`src/rtl/treeval_sweep.sv`:
```
// Evaluates a stored decision tree (MAX/MIN/EXP per node) into a root value and root-child action.
// Latency: done pulses n+1 cycles after the edge that samples start (1 clear + n-1 sweep + 1 final).
// Backpressure: none; start and config writes are ignored while busy.
module treeval_sweep #(
    parameter int N_MAX    = 64,
    parameter int W_ADDR   = 6,
    parameter int W_N_DATA = 10,
    parameter int W_C_DATA = 10,
    parameter int W_REWARD = 10,
    parameter int W_WEIGHT = 10,
    parameter int FRAC     = 7,
    parameter int W_ACTION = 3
) (
    input  logic                       clk,
    input  logic                       rst,
    input  logic                       mem_weight,
    input  logic                       mem_par,
    input  logic                       mem_rew,
    input  logic                       mem_act,
    input  logic [W_ADDR-1:0]          mem_addr,
    input  logic [W_N_DATA-1:0]        mem_data,
    input  logic                       conf_nodes,
    input  logic [W_C_DATA-1:0]        conf_data,
    input  logic                       start,
    output logic                       busy,
    output logic                       done,
    output logic                       exp_change,
    output logic signed [W_REWARD-1:0] exp,
    output logic [W_ACTION-1:0]        act,
    output logic                       cfg_err
);
    localparam int W_P = W_REWARD + W_WEIGHT + 1;
    localparam logic [1:0] ST_IDLE  = 2'd0;
    localparam logic [1:0] ST_CLEAR = 2'd1;
    localparam logic [1:0] ST_SWEEP = 2'd2;
    localparam logic [1:0] ST_FINAL = 2'd3;
    localparam logic [1:0] SG_EXP   = 2'b00;
    localparam logic [1:0] SG_MIN   = 2'b01;
    localparam logic signed [W_P-1:0] LP_RMAX = W_P'(2 ** (W_REWARD - 1) - 1);
    localparam logic signed [W_P-1:0] LP_RMIN = ~LP_RMAX;
    localparam logic [W_ADDR:0] LP_NMAX = (W_ADDR + 1)'(N_MAX);

    // configuration storage (not reset)
    logic [W_ADDR-1:0]          r_parent [0:N_MAX-1];
    logic signed [W_REWARD-1:0] r_reward [0:N_MAX-1];
    logic [W_WEIGHT-1:0]        r_weight [0:N_MAX-1];
    logic [W_ACTION-1:0]        r_act_mem[0:N_MAX-1];
    logic [1:0]                 r_strat  [0:N_MAX-1];
    // evaluation scratch: accumulated value, winning child, best child value (EXP tracking)
    logic signed [W_REWARD-1:0] r_acc    [0:N_MAX-1];
    logic signed [W_REWARD-1:0] r_best   [0:N_MAX-1];
    logic [W_ADDR-1:0]          r_win    [0:N_MAX-1];

    logic [N_MAX-1:0]  r_has_child;
    logic [N_MAX-1:0]  r_init;
    logic [1:0]        r_state;
    logic [W_ADDR-1:0] r_i;
    logic [W_ADDR:0]   r_n;

    logic                       w_idle;
    logic                       w_addr_ok;
    logic                       w_par_legal;
    logic [W_ADDR:0]            w_conf_n;
    logic signed [W_REWARD-1:0] w_v;
    logic signed [W_P-1:0]      w_prod;
    logic signed [W_P-1:0]      w_shift;
    logic signed [W_REWARD-1:0] w_c;
    logic [W_ADDR-1:0]          w_p;
    logic signed [W_REWARD:0]   w_sum;
    logic signed [W_REWARD-1:0] w_sum_sat;
    logic signed [W_REWARD-1:0] w_root;

    function automatic logic signed [W_REWARD-1:0] f_sat(input logic signed [W_P-1:0] x);
        if (x > LP_RMAX)      f_sat = LP_RMAX[W_REWARD-1:0];
        else if (x < LP_RMIN) f_sat = LP_RMIN[W_REWARD-1:0];
        else                  f_sat = x[W_REWARD-1:0];
    endfunction

    assign busy        = (r_state != ST_IDLE);
    assign w_idle      = (r_state == ST_IDLE);
    assign w_addr_ok   = (int'(mem_addr) < N_MAX);
    assign w_par_legal = (mem_data[W_ADDR-1:0] < mem_addr);

    // node-count load with clamping to [1, N_MAX]
    always_comb begin
        w_conf_n = conf_data[W_ADDR:0];
        if (conf_data == '0)             w_conf_n = (W_ADDR + 1)'(1);
        else if (int'(conf_data) > N_MAX) w_conf_n = LP_NMAX;
    end

    // per-node fold datapath: weighted child value and the EXP running sum
    always_comb begin
        w_v       = r_has_child[r_i] ? r_acc[r_i] : r_reward[r_i];
        w_prod    = w_v * $signed({1'b0, r_weight[r_i]});
        w_shift   = w_prod >>> FRAC;
        w_c       = f_sat(w_shift);
        w_p       = r_parent[r_i];
        w_sum     = {r_acc[w_p][W_REWARD-1], r_acc[w_p]} + {w_c[W_REWARD-1], w_c};
        w_sum_sat = f_sat({{(W_P - W_REWARD - 1){w_sum[W_REWARD]}}, w_sum});
        w_root    = r_has_child[0] ? r_acc[0] : r_reward[0];
    end

    // configuration memory writes, one strobe per cycle by priority
    always_ff @(posedge clk) begin
        if (!rst && w_idle && w_addr_ok) begin
            if (mem_par) begin
                if (w_par_legal) r_parent[mem_addr] <= mem_data[W_ADDR-1:0];
            end else if (mem_rew) begin
                r_reward[mem_addr] <= mem_data[W_REWARD-1:0];
            end else if (mem_act) begin
                r_act_mem[mem_addr] <= mem_data[W_ACTION-1:0];
                r_strat[mem_addr]   <= mem_data[W_ACTION+1:W_ACTION];
            end else if (mem_weight) begin
                r_weight[mem_addr] <= mem_data[W_WEIGHT-1:0];
            end
        end
    end

    // fold child r_i into its parent; later (lower) indices win ties
    always_ff @(posedge clk) begin
        if (!rst && r_state == ST_SWEEP) begin
            if (!r_init[w_p]) begin
                r_acc[w_p]  <= w_c;
                r_best[w_p] <= w_c;
                r_win[w_p]  <= r_i;
            end else if (r_strat[w_p] == SG_EXP) begin
                r_acc[w_p] <= w_sum_sat;
                if (w_c >= r_best[w_p]) begin
                    r_best[w_p] <= w_c;
                    r_win[w_p]  <= r_i;
                end
            end else if (r_strat[w_p] == SG_MIN) begin
                if (w_c <= r_acc[w_p]) begin
                    r_acc[w_p] <= w_c;
                    r_win[w_p] <= r_i;
                end
            end else begin
                if (w_c >= r_acc[w_p]) begin
                    r_acc[w_p] <= w_c;
                    r_win[w_p] <= r_i;
                end
            end
        end
    end

    // control FSM, tree shape bits and result registers
    always_ff @(posedge clk) begin
        if (rst) begin
            r_state     <= ST_IDLE;
            r_i         <= '0;
            r_n         <= (W_ADDR + 1)'(1);
            r_has_child <= '0;
            r_init      <= '0;
            cfg_err     <= 1'b0;
            exp         <= '0;
            act         <= '0;
            done        <= 1'b0;
            exp_change  <= 1'b0;
        end else begin
            done       <= 1'b0;
            exp_change <= 1'b0;
            case (r_state)
                ST_IDLE: begin
                    if (w_addr_ok && mem_par) begin
                        if (w_par_legal) r_has_child[mem_data[W_ADDR-1:0]] <= 1'b1;
                        else             cfg_err <= 1'b1;
                    end
                    if (conf_nodes) r_n <= w_conf_n;
                    if (start) r_state <= ST_CLEAR;
                end
                ST_CLEAR: begin
                    r_init  <= '0;
                    r_i     <= W_ADDR'(r_n - (W_ADDR + 1)'(1));
                    r_state <= (r_n == (W_ADDR + 1)'(1)) ? ST_FINAL : ST_SWEEP;
                end
                ST_SWEEP: begin
                    r_init[w_p] <= 1'b1;
                    if (r_i == W_ADDR'(1)) r_state <= ST_FINAL;
                    else                   r_i <= r_i - W_ADDR'(1);
                end
                default: begin
                    exp        <= w_root;
                    act        <= r_has_child[0] ? r_act_mem[r_win[0]] : '0;
                    exp_change <= (w_root != exp);
                    done       <= 1'b1;
                    r_state    <= ST_IDLE;
                end
            endcase
        end
    end
endmodule

```
`config.mk`:
```
export PLATFORM = ihp-sg13g2
export DESIGN_NAME = treeval_sweep
export DESIGN_NICKNAME = d
export VERILOG_FILES = /design/src/rtl/treeval_sweep.sv
export SDC_FILE = /design/constraint.sdc
export NUM_CORES = 2
export LEC_CHECK = 0
export BUFFER_PORTS_ARGS = -buffer_cell sg13g2_buf_2
export CORE_MARGIN = 18
export CORE_UTILIZATION = 45
export CTS_BUF_LIST = sg13g2_buf_8
export DETAILED_ROUTE_END_ITERATION = 10
export HOLD_SLACK_MARGIN = 0.1
export REMOVE_ABC_BUFFERS = 1
export SLEW_MARGIN = 20
export SYNTH_ARGS = -nofsm -noshare
export SYNTH_HDL_FRONTEND = slang
export SYNTH_SLANG_ARGS = --single-unit
export TNS_END_PERCENT = 20
```
`constraint.sdc`:
```
create_clock -name clk -period 5.7 [get_ports clk]
set_clock_uncertainty 0.15 [all_clocks]
set_input_delay 0.285 -clock clk [delete_from_list [all_inputs] [get_ports clk]]
set_output_delay 0.285 -clock clk [all_outputs]
set_load 0.01 [all_outputs]
```
==> impl_metrics.toml <==
[status]
status = "finished, violations left"
failed_checks = "fanout limit, setup timing"

[clocking]
tritoncts = "built"
number_of_clock_sinks = 3429
clk_pin_slew_worst_paths_ns = 0.03
clk_latency_ns = 0.63
cts_max_level = 6
cts_buffer_depth = 4
ctsRootBufferMaster = "sg13g2_buf_8"
cts_made_buffers = 500

[sta]
final_critical_path_setup_slack_ns = -1.57
finalSetupViolations = 1286
worst_hold_slack_ns = 0.123
fin_crit_period_ns = 7.27
maxSlewViolCount = 0
final_hold_viol_count = 0
timing.slew.headroom_pct = 47.2
rsz0062_at_grt = "yes"
fanout_violations = 4
worst_max_slew_pin_slew_ns = 1.32
highest_clock_rate_ghz = 0.138
post-route-period-util_pct = 128

[critical_path]
worst-setup-path-type = "reg -> reg"
timing.critical_path.to_type = "register"
req_time_crit_path_ns = 6.06
critical_path.max_stage_delay_ns = 0.54
setup.worst_path.start_class = "register"
worst_r2r_path_depth = 49
signal_arrival_time_at_the_worst_endpoint_ns = 7.62
cp_num_buf_inv = 16
critical-path-slowest-cell = "sg13g2_a221oi_1"
crit_path_max_fanout = 8
cp_top_family = "compound AO/OA/AOI/OAI gates"
timing.critical_path.mode_cell = "sg13g2_buf_8"
path_depth = 49

[drt]
detailroute.wirelength.metal3_um = 380000
metal2Wirelength_um = 404000
drt_iter0_markers = 9636
routed-via-count = 132000
postRouteAntennaNets = 0
wirelength_um = 842000
post-route-drc-count = 0
detail_route.first_pass.iterations = 8
top_signal_layer_used = "Metal5"
wire_per_inst_um = 39.7
wl_metal4_um = 56300
vias_per_cell = 6.25

[logic_synthesis]
synth_top_cell_area_share_pct = 53.3
postSynthRegisterBits = 3429
synthesis.area_um2 = 315000
post-synth-top-area-cell = "sg13g2_dfrbpq_1"
synth_area_per_cell_um2 = 23.0
synth_sequential_area_ratio_pct = 53.3
ys_warn_count = 2
netlist_top_cells_area = "sg13g2_dfrbpq_1 (53%), sg13g2_mux2_1 (19%), sg13g2_mux4_1 (7.9%)"
yosys.cell_count.top_type = "sg13g2_dfrbpq_1"
yosysUniqueCellTypes = 44
syn-instance-count = 13700
synth_common_cells = "sg13g2_dfrbpq_1 (3,429), sg13g2_mux2_1 (3,263), sg13g2_buf_1 (920)"
synth_flop_cell = "sg13g2_dfrbpq_1"

[layout]
drive_gt1_share_pct = 9.97
postLayoutCoreUtil_pct = 55.5
layout-area-overhead-vs-synth_pct = 23.0
final_net_count = 21200

[global_route]
grt_pass1_wl_um = 1170000
first_global_vias = 135000
grt_start_max_net_pins = 17
remaining_global_route_overflow = 0
number_of_antenna_violations_at_the_first_check_in_global_routing = 34
grt_usage_pct = 13.6

[placement]
dpl_worst_slack_ns = -2.14
post_detail_place_hpwl_um = 664000
io_buffers = 50
routabilityCongestion = 0.550

[power]
power.density_nw_per_um2 = 175
power.static_leakage_uw = 21.9
worst_ir_drop_vdd_mv = 12.7

[floorplan]
die-height_um = 873
pin_count = 51
floorplan.die_area_um2 = 762000
std_cell_rows = 221
nWellTaps = 0
die_outline_width_um = 873
core_region_area_um2 = 699000
floorplan.initialDensity_pct = 45.1

[flow_run]
number_of_violations_of_the_max_capacitance_limit = 0

[min_path]
hp-class = "reg -> reg"
min_path_cells = 1
## flip-flops by register name (all words and copies together), names as in the netlist, 2 cells and up, named ones only
name and cells:
r_reward 640, r_n 7, r_i 6, r_acc 640, r_init 64, r_state 2, r_act_mem 192, r_best 640
r_weight 640, exp 10, act 3, r_has_child 64, r_win 6, r_strat 128, r_parent 378
## metal layers
metal | vias up | global-route usage [%]
Metal2 | 62900 | 31.1
Metal4 | 183 | 1.56
Metal1 | 64700 | -
Metal3 | 4663 | 22.5
Metal5 | - | 0.0480
## layout make-up
type	instances	area [um^2]
antenna	8	43.5
clock buffer	518	12200
clock inverter	10	65.3
fill	36200	311000
inverter	150	840
multi-input combinational	8430	128000
sequential	3429	168000
tie	3429	24900
timing repair buffer	5221	53900
## timing repair
item	4_1_cts	5_1_grt
endpoints found under the setup margin	1286	1291
hold buffers	61	0
pin swaps	101	125
setup buffers	89	83
gates resized for setup	194	207
hold endpoints to repair	322	0
## worst register-to-register path, delay by kind of cell, from the launching register on
family / cells / stage delay [ns]
simple gates: 12 / 1.58
mux: 3 / 0.59
buf+inv: 16 / 1.79
flops: 1 / 0.20
compound gates: 18 / 2.85
## through the flow
step                      std cells  TNS (ns)  cell area (um^2)  total power, uW
after floorplan               15400         -            321000            47600
after global placement        20400  -2101.60            370000            52400
after detailed placement      20400  -2412.31            370000            52400
after CTS                     21100  -1643.86            385000            66100
after global routing          21200  -2261.15            388000            69900
final                         21200  -1819.19            388000            68000
## cell families after synthesis
| family | share of synthesized area (%) |
|---|---|
| multiplexers | 26.7 |
| flip-flops | 53.3 |
| AND/OR/NAND/NOR | 6.45 |
| AO/OA/AOI/OAI | 6.53 |
| buffers and inverters | 6.35 |
| XOR/XNOR | 0.713 |
| other | 0.00230 |
## power breakdown
part,internal (uW),switching [uW]
Clock,6680,6260
Sequential,33500,278
Combinational,10400,10900
Total,50500,17500
## worst paths after layout
check,start,endpoint,slack [ns]
worst max-delay path,register,r_acc[20][4],-1.57
worst min-delay path,r_parent[28][5],r_parent[28][5],0.12
worst max register to register,register,r_acc[20][4],-1.57
worst min register to register,r_parent[28][5],r_parent[28][5],0.12
## cells in the final DEF, fill, tap and decap left out, drive strengths merged
cell type,instances
nand3,108
tiehi,3429
xor2,45
a21oi,313
nor2b,94
and2,221
o21ai,665
dfrbpq,3429
nor3,124
xnor2,110
nand2,759
a22oi,719
antennanp,8
and3,29
buf,5678
or3,26
inv,160
nor2,518
nand3b,23
nand4,221
nand2b,155
and4,16
dlygate4sd3,61
a221oi,186
or2,44
a21o,91
nor4,26
mux2,3264
or4,18
mux4,655
(Power assumes the default switching activity.)
